$ cat config.mk
export PLATFORM = ihp-sg13g2
export DESIGN_NAME = apb_master_bridge_flat
export DESIGN_NICKNAME = d
export VERILOG_FILES = /design/src/rtl/apb_pkg.sv /design/src/rtl/apb_intf.sv /design/src/rtl/apb_wdt_cnt.sv /design/src/rtl/apb_master_bridge.sv /design/src/flat_wrapper.sv
export SDC_FILE = /design/constraint.sdc
export NUM_CORES = 1
export LEC_CHECK = 0
export BUFFER_PORTS_ARGS = -buffer_cell sg13g2_buf_2
export CAP_MARGIN = 0
export CELL_PAD_IN_SITES_DETAIL_PLACEMENT = 0
export CELL_PAD_IN_SITES_GLOBAL_PLACEMENT = 1
export CORE_AREA = 30 30 159 225
export DETAILED_ROUTE_END_ITERATION = 8
export DIE_AREA = 0 0 189 255
export PLACE_DENSITY_LB_ADDON = 0.1
export SLEW_MARGIN = 5
export SYNTH_ARGS = -nofsm -noshare
export SYNTH_HDL_FRONTEND = slang
export SYNTH_SLANG_ARGS = --single-unit
$ cat constraint.sdc
create_clock -name clk -period 1.1 [get_ports clk]
set_input_delay 0.055 -clock clk [delete_from_list [all_inputs] [get_ports clk]]
set_output_delay 0.055 -clock clk [all_outputs]
set_load 0.1 [all_outputs]
$ cat src/rtl/apb_pkg.sv
// Shared APB definitions: master FSM states, pprot bit positions and the
// default watchdog limit used by APB initiators.
package apb_pkg;

  typedef enum logic [1:0] {
    IDLE   = 2'd0,
    SETUP  = 2'd1,
    ACCESS = 2'd2,
    RESP   = 2'd3
  } apb_mst_state_e;

  localparam logic [2:0] APB_PROT_PRIV  = 3'b001;
  localparam logic [2:0] APB_PROT_NSEC  = 3'b010;
  localparam logic [2:0] APB_PROT_INSTR = 3'b100;

  localparam int APB_TIMEOUT_DEFAULT = 256;

endpackage

$ cat src/rtl/apb_intf.sv
// APB4 bus segment: one initiator (master modport) talking to one or more
// completers through decoders (slave modport).
interface apb_intf #(
  parameter int ADDR_WIDTH = 32,
  parameter int DATA_WIDTH = 32
);

  logic                    psel;
  logic                    penable;
  logic [ADDR_WIDTH-1:0]   paddr;
  logic                    pwrite;
  logic [DATA_WIDTH/8-1:0] pstrb;
  logic [2:0]              pprot;
  logic [DATA_WIDTH-1:0]   pwdata;
  logic [DATA_WIDTH-1:0]   prdata;
  logic                    pslverr;
  logic                    pready;

  modport master (
    output psel, penable, paddr, pwrite, pstrb, pprot, pwdata,
    input  prdata, pslverr, pready
  );

  modport slave (
    input  psel, penable, paddr, pwrite, pstrb, pprot, pwdata,
    output prdata, pslverr, pready
  );

endinterface

$ cat src/rtl/apb_wdt_cnt.sv
// Clear/enable saturating wait-state counter; expired flags the cycle in which
// the LIMIT-th consecutive wait is being counted. LIMIT = 0 disables it.
module apb_wdt_cnt #(
  parameter int LIMIT = 256
) (
  input  logic clk,
  input  logic srst,
  input  logic clr,
  input  logic en,
  output logic expired
);

  localparam int            CW      = (LIMIT < 1) ? 1 : $clog2(LIMIT + 1);
  localparam bit            ENABLED = (LIMIT > 0);
  localparam logic [CW-1:0] LAST    = ENABLED ? CW'(LIMIT - 1) : '0;

  logic [CW-1:0] count_reg;

  always_ff @(posedge clk) begin
    if (srst || clr) begin
      count_reg <= '0;
    end else if (ENABLED && en && (count_reg != '1)) begin
      count_reg <= count_reg + CW'(1);
    end
  end

  assign expired = ENABLED && (count_reg == LAST);

endmodule

$ cat src/rtl/apb_master_bridge.sv
// APB4 initiator: turns one valid/ready request into a SETUP/ACCESS transfer
// and returns read data and error status on a valid/ready response channel.
module apb_master_bridge
  import apb_pkg::*;
#(
  parameter int ADDR_WIDTH = 32,
  parameter int DATA_WIDTH = 32,
  parameter int TIMEOUT    = APB_TIMEOUT_DEFAULT
) (
  input  logic                    clk,
  input  logic                    srst,
  input  logic                    req_valid,
  output logic                    req_ready,
  input  logic [ADDR_WIDTH-1:0]   req_addr,
  input  logic                    req_write,
  input  logic [DATA_WIDTH-1:0]   req_wdata,
  input  logic [DATA_WIDTH/8-1:0] req_strb,
  input  logic [2:0]              req_prot,
  output logic                    rsp_valid,
  input  logic                    rsp_ready,
  output logic [DATA_WIDTH-1:0]   rsp_rdata,
  output logic                    rsp_slverr,
  output logic                    rsp_timeout,
  apb_intf.master                 m_apb
);

  localparam int STRB_WIDTH = DATA_WIDTH / 8;

  apb_mst_state_e state_reg, state_next;

  logic accept, capture, abort;
  logic wdt_clr, wdt_en, wdt_expired;

  logic [ADDR_WIDTH-1:0] paddr_reg;
  logic                  pwrite_reg;
  logic [DATA_WIDTH-1:0] pwdata_reg;
  logic [STRB_WIDTH-1:0] pstrb_reg;
  logic [2:0]            pprot_reg;
  logic [DATA_WIDTH-1:0] rsp_rdata_reg;
  logic                  rsp_slverr_reg;
  logic                  rsp_timeout_reg;
  logic [STRB_WIDTH-1:0] strb_masked;

  // Reads never carry byte strobes onto the bus.
  genvar gi;
  generate
    for (gi = 0; gi < STRB_WIDTH; gi++) begin : g_strb
      assign strb_masked[gi] = req_strb[gi] & req_write;
    end
  endgenerate

  apb_wdt_cnt #(
    .LIMIT   (TIMEOUT)
  ) u_wdt (
    .clk     (clk),
    .srst    (srst),
    .clr     (wdt_clr),
    .en      (wdt_en),
    .expired (wdt_expired)
  );

  always_ff @(posedge clk) begin
    if (srst) begin
      state_reg <= IDLE;
    end else begin
      state_reg <= state_next;
    end
  end

  always_comb begin
    state_next = state_reg;
    accept     = 1'b0;
    capture    = 1'b0;
    abort      = 1'b0;
    wdt_clr    = 1'b0;
    wdt_en     = 1'b0;
    case (state_reg)
      IDLE: begin
        if (req_valid) begin
          accept     = 1'b1;
          state_next = SETUP;
        end
      end
      SETUP: begin
        wdt_clr    = 1'b1;
        state_next = ACCESS;
      end
      ACCESS: begin
        // A late pready still completes normally even on the expiry cycle.
        if (m_apb.pready) begin
          capture    = 1'b1;
          state_next = RESP;
        end else begin
          wdt_en = 1'b1;
          if (wdt_expired) begin
            abort      = 1'b1;
            state_next = RESP;
          end
        end
      end
      RESP: begin
        if (rsp_ready) begin
          state_next = IDLE;
        end
      end
      default: state_next = IDLE;
    endcase
  end

  always_ff @(posedge clk) begin
    if (srst) begin
      paddr_reg       <= '0;
      pwrite_reg      <= 1'b0;
      pwdata_reg      <= '0;
      pstrb_reg       <= '0;
      pprot_reg       <= '0;
      rsp_rdata_reg   <= '0;
      rsp_slverr_reg  <= 1'b0;
      rsp_timeout_reg <= 1'b0;
    end else begin
      if (accept) begin
        paddr_reg  <= req_addr;
        pwrite_reg <= req_write;
        pwdata_reg <= req_wdata;
        pstrb_reg  <= strb_masked;
        pprot_reg  <= req_prot;
      end
      if (capture) begin
        rsp_rdata_reg   <= pwrite_reg ? '0 : m_apb.prdata;
        rsp_slverr_reg  <= m_apb.pslverr;
        rsp_timeout_reg <= 1'b0;
      end else if (abort) begin
        rsp_rdata_reg   <= '0;
        rsp_slverr_reg  <= 1'b1;
        rsp_timeout_reg <= 1'b1;
      end
    end
  end

  assign req_ready     = (state_reg == IDLE) && !srst;
  assign rsp_valid     = (state_reg == RESP);
  assign rsp_rdata     = rsp_rdata_reg;
  assign rsp_slverr    = rsp_slverr_reg;
  assign rsp_timeout   = rsp_timeout_reg;

  assign m_apb.psel    = (state_reg == SETUP) || (state_reg == ACCESS);
  assign m_apb.penable = (state_reg == ACCESS);
  assign m_apb.paddr   = paddr_reg;
  assign m_apb.pwrite  = pwrite_reg;
  assign m_apb.pwdata  = pwdata_reg;
  assign m_apb.pstrb   = pstrb_reg;
  assign m_apb.pprot   = pprot_reg;

endmodule
$ cat src/flat_wrapper.sv
// flat-port wrapper written by rule: the top's interface ports become plain ports
module apb_master_bridge_flat import apb_pkg::*;
#(
  parameter int ADDR_WIDTH = 32,
  parameter int DATA_WIDTH = 32,
  parameter int TIMEOUT    = APB_TIMEOUT_DEFAULT
)
  (clk, srst, req_valid, req_ready, req_addr, req_write, req_wdata, req_strb, req_prot, rsp_valid, rsp_ready, rsp_rdata, rsp_slverr, rsp_timeout, m_apb_psel, m_apb_penable, m_apb_paddr, m_apb_pwrite, m_apb_pstrb, m_apb_pprot, m_apb_pwdata, m_apb_prdata, m_apb_pslverr, m_apb_pready);
  apb_intf #(.ADDR_WIDTH(ADDR_WIDTH), .DATA_WIDTH(DATA_WIDTH)) m_apb_i ();
  input  logic clk;
  input  logic srst;
  input  logic req_valid;
  output logic req_ready;
  input  logic [ADDR_WIDTH-1:0] req_addr;
  input  logic req_write;
  input  logic [DATA_WIDTH-1:0] req_wdata;
  input  logic [DATA_WIDTH/8-1:0] req_strb;
  input  logic [2:0] req_prot;
  output logic rsp_valid;
  input  logic rsp_ready;
  output logic [DATA_WIDTH-1:0] rsp_rdata;
  output logic rsp_slverr;
  output logic rsp_timeout;
  output wire logic [$bits(m_apb_i.psel)-1:0] m_apb_psel;
  output wire logic [$bits(m_apb_i.penable)-1:0] m_apb_penable;
  output wire logic [$bits(m_apb_i.paddr)-1:0] m_apb_paddr;
  output wire logic [$bits(m_apb_i.pwrite)-1:0] m_apb_pwrite;
  output wire logic [$bits(m_apb_i.pstrb)-1:0] m_apb_pstrb;
  output wire logic [$bits(m_apb_i.pprot)-1:0] m_apb_pprot;
  output wire logic [$bits(m_apb_i.pwdata)-1:0] m_apb_pwdata;
  input wire logic [$bits(m_apb_i.prdata)-1:0] m_apb_prdata;
  input wire logic [$bits(m_apb_i.pslverr)-1:0] m_apb_pslverr;
  input wire logic [$bits(m_apb_i.pready)-1:0] m_apb_pready;
  assign m_apb_psel = m_apb_i.psel;
  assign m_apb_penable = m_apb_i.penable;
  assign m_apb_paddr = m_apb_i.paddr;
  assign m_apb_pwrite = m_apb_i.pwrite;
  assign m_apb_pstrb = m_apb_i.pstrb;
  assign m_apb_pprot = m_apb_i.pprot;
  assign m_apb_pwdata = m_apb_i.pwdata;
  assign m_apb_i.prdata = m_apb_prdata;
  assign m_apb_i.pslverr = m_apb_pslverr;
  assign m_apb_i.pready = m_apb_pready;
  apb_master_bridge #(.ADDR_WIDTH(ADDR_WIDTH), .DATA_WIDTH(DATA_WIDTH), .TIMEOUT(TIMEOUT)) u_core (.clk(clk), .srst(srst), .req_valid(req_valid), .req_ready(req_ready), .req_addr(req_addr), .req_write(req_write), .req_wdata(req_wdata), .req_strb(req_strb), .req_prot(req_prot), .rsp_valid(rsp_valid), .rsp_ready(rsp_ready), .rsp_rdata(rsp_rdata), .rsp_slverr(rsp_slverr), .rsp_timeout(rsp_timeout), .m_apb(m_apb_i));
endmodule
==> metrics.cfg, run 1 <==
[run_status]
status=finished, violations left
violations=fanout limit

[worst_setup_path]
critical_path.max_fanout=4
required_ns=1.04
r2r_start=u_core.state_reg[1]
r2r_cells=6
worst_setup_path_end_kind=output pin
crit_path_top_delay_cell=dfrbpq_1
cp.buffers_inverters=2
critPathTopFamily=buffers and inverters
r2r-end=u_core.m_apb.pstrb[3]
cp.depth=3
crit_chain=buf_1 -> and2_1 -> buf_4
start_kind=flop
rrSetupSlack_ns=0.06
max_stage_delay_ns=0.20
critical_path_class=reg -> out
crit_arrival_ns=0.99

[timing]
maxSlewViolCount=0
worst-slew-pin-transition_ns=0.247
setup_tns_ns=0
slew_headroom_pct=90.2
timing.final.crit_period_ns=1.05
fmax_mhz=953
drv_fanout=1
finalCritPeriodShare_pct=95.4
setup_ws_ns=0.0511
finClkSkew_ns=0.00769
grt_setup_unrepaired=yes
hold_viol=0
setup_viol_count_final=0

[pwr]
worst_ir_drop_vdd_v=0.0301
p_int_mw=11.2
p_comb_share_pct=15.3
total_power_mw=14.4
p_seq_share_pct=42.8
power.switching_mw=3.27
p_sw_share_pct=22.6
clkPwrFrac_pct=41.9
p_leak_nw=694
power.density_nw_per_um2=906

[route]
drc=0
finalWirelength_um=27300
ant_nets=0
wl_per_cell_um=25.2
vias=5168
vias_per_cell=4.77
drtIter0Drc=215
drt_first_pass_iters=4

[cts]
clock_sink_count=117
cts_made_buffers=49
cts_tree=done
htreeDepth=5
cts_root_buf=buf_8
cts_buffer_depth=3
clkLatencyLatePin_ns=0.36
clkTransAtPathRegs_ns=0.02

[floorplan]
ios=220
core_um2=24800
nWellTaps=0
die_y_um=255
die_area_um2=48200
die_x_um=189
start_util_pct=37.1
std_cell_rows=51

[logic_synthesis]
ys.flop_type=dfrbpq_1
post-synth-top-count-cell=nand2_1
synth-seq-cells=117
synth.distinct_cells=27
yosysTopAreaCellShare_pct=62.3
synth_area_leaders=dfrbpq_1, nand2_1, a21oi_1, o21ai_1, inv_1
synth_seq_area_share_pct=62.3
synthCells=536
yosys.area.top_type=dfrbpq_1
yosys_warnings=1
syn_avg_cell_area_um2=17.2
synthTopCellsByCount=nand2_1, dfrbpq_1, a21oi_1, inv_1, o21ai_1
syn_area_um2=9200

[placement]
io_buffer_count=219
placed_area_um2=12400
gp_congestion=0.591
place_worst_setup_slack_ns=-0.000152
post-place-cells=906
dpl.hpwl_um=21300

[finish]
final_cell_area_um2=15900
multi_input_area_um2=2920
final-seq-area_um2=5740
diodes=0
layout-drive-gt1-share_pct=28.5
fillers=1224
syn_to_final_growth_pct=73.2
fin_cells=1084
final_net_count=1184

[grt]
grt_use_total_pct=7.63
grt_max_degree=17
grt_pass1_vias=5519
grt_pass1_wl_um=40800
antenna_found_initial=0
gr-total-overflow=0

[hold_path]
min_path_cells=5
holdCritStartpoint=req_valid
hold_path_class=in -> reg
min_to=u_core.m_apb.paddr[14]

[job]
drv_cap=0

## placed cells by master, fill, tap and decap left out, types with 2 or more instances in the layout
cell	count
nand4_1	3
or2_1	2
buf_4	5
and2_1	4
buf_16	17
o21ai_1	34
a21oi_1	80
a221oi_1	4
nand3_1	10
nor4_2	2
or3_1	3
nor3_1	6
a22oi_1	2
dfrbpq_2	5
buf_1	53
tiehi	117
nor2_2	2
nor2b_1	3
nor2_1	7
dfrbpq_1	112
buf_8	48
inv_1	49
nand2_1	175
dlygate4sd3_1	108
buf_2	223
## power by group through the flow
| stage | clock network (mW) | registers [mW] | logic [mW] |
|---|---|---|---|
| 6_report | 6.05 | 6.19 | 2.21 |
| 5_1_grt | 6.35 | 6.21 | 2.35 |
| 4_1_cts | 6.13 | 6.19 | 2.19 |
| 3_5_place_dp | 0 | 6.23 | 1.91 |
| 3_3_place_gp | 0 | 6.22 | 1.90 |
| 2_1_floorplan | 0 | 7.06 | 0.485 |
## layout make-up
| cell class | count | area share (%) |
|---|---|---|
| Sequential cell | 117 | 36.0 |
| Timing Repair Buffer | 404 | 29.1 |
| Multi-Input combinational cell | 346 | 18.3 |
| Clock buffer | 50 | 9.49 |
| Tie cell | 117 | 5.33 |
| Inverter | 39 | 1.37 |
| Clock inverter | 11 | 0.376 |
## metal layers
metal	track usage, %	vias to the layer above	wire, um
Metal5	0	-	0
Metal4	0.174	0	660
Metal3	12.3	47	12400
Metal2	18.8	2311	14300
Metal1	-	2810	-
## tightest hold or removal path, cell delays in order
cell and delay [ns]:
buf_2 0.06, nand2_1 0.07, buf_4 0.11, nand2_1 0.04
a21oi_1 0.05
## cells by family after synthesis
family,after synthesis,share of synthesized area [%]
other cells,1,0.0789
mux,1,0.197
simple gates,225,19.1
flops,117,62.3
buf+inv,72,6.23
compound gates,120,12.1
## worst max-delay path by stage
stage                             start                      to  slack, ns
finish              u_core.state_reg[1]               rsp_valid       0.05
global route        u_core.state_reg[1]  u_core.m_apb.paddr[13]      -0.04
CTS                 u_core.state_reg[0]    u_core.rsp_rdata[25]      0.004
detailed placement  u_core.state_reg[1]   u_core.m_apb.paddr[2]    -0.0002
global placement    u_core.state_reg[1]  u_core.m_apb.paddr[26]       0.03
floorplan           u_core.state_reg[0]    u_core.rsp_rdata[10]       0.07
## metrics by stage
stage / hold WS [ns] / utilization [%]
floorplan: 0.142 / -
global placement: 0.217 / 49.8
detailed placement: 0.220 / 49.8
CTS: 0.0470 / 63.6
global route: 0.0630 / 64.3
finish: 0.0612 / 64.3
## what timing repair did
action | 4_1_cts | 5_1_grt
pin swaps | 2 | 6
setup endpoints to repair | 8 | 64
setup buffers | 2 | 9
resized for setup | 14 | 24
endpoints found under the hold margin | 108 | 0
hold buffers | 108 | 0
Power figures use the tool's default switching activity.
==> run 2, diff against run 1 <==
==> constraint.sdc (replaced) <==
create_clock -name clk -period 1.1 [get_ports clk]
set_input_delay 0.22 -clock clk [delete_from_list [all_inputs] [get_ports clk]]
set_output_delay 0.22 -clock clk [all_outputs]
set_load 0.1 [all_outputs]
==> run 2 against run 1 <==
- the flow finishes with violations (fanout limit, setup timing)
- combinational power is 3% lower
- setup slack lost 0.14 ns
- wire length fell by 1.7%
- critical path type unchanged
- critical endpoint is now m_apb_psel
- highest routed layer unchanged
==> metrics.cfg, run 2 (synthesis gave the netlist of run 1 again) <==
[timing]
timing.final.crit_period_ns=1.19
slew_headroom_pct=90.7
drv_fanout=1
maxSlewViolCount=0
finalCritPeriodShare_pct=109
worst-slew-pin-transition_ns=0.234
fmax_mhz=838
finClkSkew_ns=0.00365
setup_ws_ns=-0.0937
setup_viol_count_final=30
grt_setup_unrepaired=yes
setup_tns_ns=-1.20
hold_viol=0

[cts]
clkTransAtPathRegs_ns=0.02
clkLatencyLatePin_ns=0.36
cts_made_buffers=49
cts_buffer_depth=3
cts_tree=done
clock_sink_count=117
cts_root_buf=buf_8
htreeDepth=5

[finish]
final_cell_mix=buf_2, nand2_1, tiehi
layout_commonest_cell=buf_2
fillers=1336
layout-drive-gt1-share_pct=38.0
final_net_count=1094
syn_to_final_growth_pct=62.5
fin_cells=993
diodes=0

[grt]
antenna_found_initial=0
grt_pass1_vias=5107
grt_use_total_pct=7.24
gr-total-overflow=0
grt_max_degree=17
grt_pass1_wl_um=38400

[worst_setup_path]
worst_setup_path_end_kind=output pin
start_kind=flop
critical_path_class=reg -> out
crit_arrival_ns=0.97
max_stage_delay_ns=0.20
crit_chain=buf_8 -> nor2b_2 -> or2_2 -> buf_16
cp.buffers_inverters=2
critical_path.max_fanout=4
critPathTopFamily=simple AND/OR/NAND/NOR gates
required_ns=0.88
crit_path_top_delay_cell=dfrbpq_2

[pwr]
p_sw_share_pct=22.8
p_leak_nw=731
total_power_mw=14.4
p_comb_share_pct=14.9
p_seq_share_pct=43.1
p_int_mw=11.1
worst_ir_drop_vdd_v=0.0190
power.density_nw_per_um2=961
clkPwrFrac_pct=42.0
power.switching_mw=3.27

[floorplan]
nWellTaps=0
die_y_um=255
die_x_um=189
die_area_um2=48200
start_util_pct=37.1
core_um2=24800
std_cell_rows=51
ios=220

[placement]
io_buffer_count=219
gp_congestion=0.602
post-place-cells=908
dpl.hpwl_um=21500

[route]
drtIter0Drc=182
drt_first_pass_iters=4
finalWirelength_um=26900
wl_metal4_um=331
wl_per_cell_um=27.1
vias=4883
metal2_length_um=13800
vias_per_cell=4.92
ant_nets=0
wl_metal3_um=12700
drc=0

[run_status]
violations=fanout limit, setup timing
status=finished, violations left

[hold_path]
hold_path_class=in -> reg

[job]
drv_cap=0

## run 2: cell count changes in the layout (fill, tap and decap cells not counted), moves of 3 or more
cell           change
a21oi_1            -3
a21oi_2            +3
buf_1             -18
buf_16             +7
buf_2             +13
buf_8             +10
dlygate4sd3_1    -102
nand2_1           -32
nand2_2           +32
## run 2: stage by stage
stage	utilization (%)	hold slack [ns]	setup slack [ns]	area (um2)
6_report	60.3	0.0215	-0.0937	14900
3_3_place_gp	50.0	0.283	0.0361	12400
2_1_floorplan	-	0.284	-0.0228	10100
4_1_cts	56.9	0.000278	-0.119	14100
3_5_place_dp	50.0	0.290	-0.0184	12400
5_1_grt	60.3	0.00228	-0.163	14900
## run 2: worst paths after layout
| check | slack [ns] | end | cells past startpoint | startpoint |
|---|---|---|---|---|
| max | -0.09 | m_apb_psel | 4 | u_core.state_reg[0] |
| max reg2reg | -0.09 | u_core.rsp_rdata[11] | 9 | u_core.state_reg[0] |
| min reg2reg | 0.29 | u_core.m_apb.paddr[27] | 2 | u_core.m_apb.paddr[27] |
| min | 0.02 | u_core.rsp_rdata[5] | 3 | m_apb_prdata[5] |
## run 2: final cells by class
cell class | count | area [um2] | area share, %
sequential | 117 | 5740 | 38.4
timing repair buffer | 314 | 3500 | 23.4
multi-input combinational | 346 | 3080 | 20.6
clock buffer | 49 | 1500 | 10.1
tie | 117 | 849 | 5.68
inverter | 39 | 218 | 1.46
clock inverter | 11 | 59.9 | 0.401
## run 2: power by group through the flow
stage	logic, mW	clock network (mW)	registers (mW)
2_1_floorplan	0.487	0	7.06
3_3_place_gp	1.92	0	6.23
3_5_place_dp	1.93	0	6.24
4_1_cts	1.98	6.12	6.20
5_1_grt	2.27	6.34	6.21
6_report	2.14	6.03	6.20
## run 2: worst reg2reg max path: stages (launching register included)
cell and delay, ns:
dfrbpq_2 0.20, nand2b_2 0.14, buf_2 0.10, buf_8 0.08, nor4_2 0.15, buf_8 0.15, buf_8 0.09, buf_16 0.07
nand2_2 0.04, o21ai_1 0.05
## run 2: routing by layer
layer | up-vias | part of all wire (%) | track usage [%]
Metal1 | 2617 | - | -
Metal2 | 2208 | 52 | 17.0
Metal3 | 58 | 47 | 12.3
Metal4 | 0 | 1.2 | 0.0826
Metal5 | - | 0 | 0
## run 2: timing repair
| action | in CTS | in global routing |
|---|---|---|
| setup buffers | 5 | 14 |
| setup endpoints to repair | 15 | 98 |
| gates resized for setup | 15 | 104 |
| hold buffers | 2 | 4 |
| endpoints found under the hold margin | 2 | 4 |
| pin swaps | 2 | 33 |
==> run 3, diff against run 2 <==
CORE_AREA = 30 30 162 230   (was 30 30 159 225)
DIE_AREA = 0 0 192 260   (was 0 0 189 255)
clock period = 1.22 ns   (was 1.1 ns; I/O delays follow)
==> run 3 against run 2 <==
- combinational power shrank 19%
- total power down 11%
- clock-buffer cell count did not move
- utilization decreased by 6.1 points
- the run ends with fanout limit unresolved
- critical path depth stayed put
- first-iteration DRC count increased by 6.0%
- register-to-register slack gained 0.16 ns
==> metrics.cfg, run 3 (synthesis gave the netlist of run 1 again) <==
[floorplan]
die_area_um2=49900
die_y_um=260
core_um2=25900
nWellTaps=0
std_cell_rows=52
ios=220
die_x_um=192
start_util_pct=35.6

[finish]
final_net_count=1073
fin_cells=972
syn_to_final_growth_pct=52.3
multi_input_area_um2=2900
diodes=0
layout-drive-gt1-share_pct=31.4
layout_commonest_cell=buf_2
final-seq-area_um2=5740
fillers=1513
final_cell_mix=buf_2, nand2_1, tiehi

[worst_setup_path]
required_ns=0.98
start_kind=flop
crit_arrival_ns=0.94
critPathLaunch=u_core.state_reg[0]
max_stage_delay_ns=0.18
critPathTopFamily=simple AND/OR/NAND/NOR gates
critical_path_class=reg -> out
crit_chain=buf_2 -> nor2b_2 -> or2_2 -> buf_16
r2r_start=u_core.u_wdt.count_reg[4]
critical_path.max_fanout=3
crit_path_top_delay_cell=dfrbpq_2
cp.buffers_inverters=2
worst_setup_path_end_kind=output pin

[route]
ant_nets=0
wl_per_cell_um=26.5
vias=4672
finalWirelength_um=25800
vias_per_cell=4.81
drtIter0Drc=193
drc=0
drt_first_pass_iters=4

[run_status]
status=finished, violations left
violations=fanout limit

[cts]
htreeDepth=5
cts_buffer_depth=3
clkLatencyLatePin_ns=0.36
cts_root_buf=buf_8
clock_sink_count=117
cts_made_buffers=49
clkTransAtPathRegs_ns=0.02
ctsHoldBuffers=0
cts_tree=done

[timing]
timing.final.crit_period_ns=1.19
setup_viol_count_final=0
worst-slew-pin-transition_ns=0.282
slew_headroom_pct=88.7
grt_setup_unrepaired=yes
finalCritPeriodShare_pct=97.2
drv_fanout=1
fmax_mhz=843
hold_viol=0
setup_tns_ns=0
finClkSkew_ns=0.00635
maxSlewViolCount=0
setup_ws_ns=0.0340

[job]
drv_cap=0

[placement]
place_worst_setup_slack_ns=-0.0444
post-place-cells=901
dpl.hpwl_um=21600
gp_congestion=0.584
io_buffer_count=219

[pwr]
worst_ir_drop_vdd_v=0.0144
p_leak_nw=826
power.density_nw_per_um2=911

[grt]
grt_pass1_vias=5178
grt_pass1_wl_um=37900
antenna_found_initial=0
grt_max_degree=17
gr-total-overflow=0
grt_use_total_pct=6.90

[hold_path]
hold_path_class=in -> reg
holdCritStartpoint=m_apb_prdata[27]

[run 3: changes by cell type in the layout (fill, tap and decap cells not counted), moves of 4 or more]
cell	previous run	this run
nand2_1	143	175
nand2_2	33	1
buf_8	58	37
buf_1	35	50
buf_16	24	18
dlygate4sd3_1	6	0
buf_2	236	231
nor2_1	5	9
nor2_2	4	0
[run 3: cell type report]
type	count	area share, %
clock buffers	49	10.7
flip-flops and latches	117	41.0
multi-input cells	346	20.7
tie cells	117	6.06
inverters	39	1.55
clock inverters	11	0.428
repair buffers	293	19.5
[run 3: layer usage]
layer / GRT usage [%] / vias to the layer above / wire length, um
Metal4: 0.105 / 0 / 395
Metal1: - / 2593 / -
Metal3: 11.8 / 55 / 12400
Metal5: 0 / - / 0
Metal2: 16.0 / 2024 / 13000
[run 3: power by group]
part,total (mW),internal (mW),switching [mW]
Sequential,5.58,5.51,0.0772
Clock,5.43,3.90,1.53
Combinational,1.74,0.451,1.29
Total,12.8,9.86,2.89
[run 3: final timing paths]
path	end	slack, ns	cells past startpoint
setup / recovery	m_apb_psel	0.03	4
hold / removal	u_core.rsp_rdata[27]	0.04	3
setup reg to reg	u_core.rsp_rdata[11]	0.07	7
hold reg to reg	u_core.m_apb.pwdata[28]	0.29	2
[run 3: timing repair]
item,CTS,global route
resized for setup,7,14
setup endpoints to repair,11,73
setup buffers,4,7
pin swaps,1,7
[run 3: tightest hold or removal path, stage by stage]
cell and delay, ns:
buf_2 0.06, nand2_1 0.03, o21ai_1 0.04
[run 3: metrics by stage]
step	cell area [um2]	hold slack, ns	power (mW)	util, %
after global routing	14000	0.0147	13.2	54.2
after global placement	12300	0.283	7.32	47.5
after floorplan	10000	0.284	6.80	-
after CTS	13900	0.0176	12.8	53.8
after detailed placement	12300	0.289	7.34	47.5
final	14000	0.0432	12.8	54.2
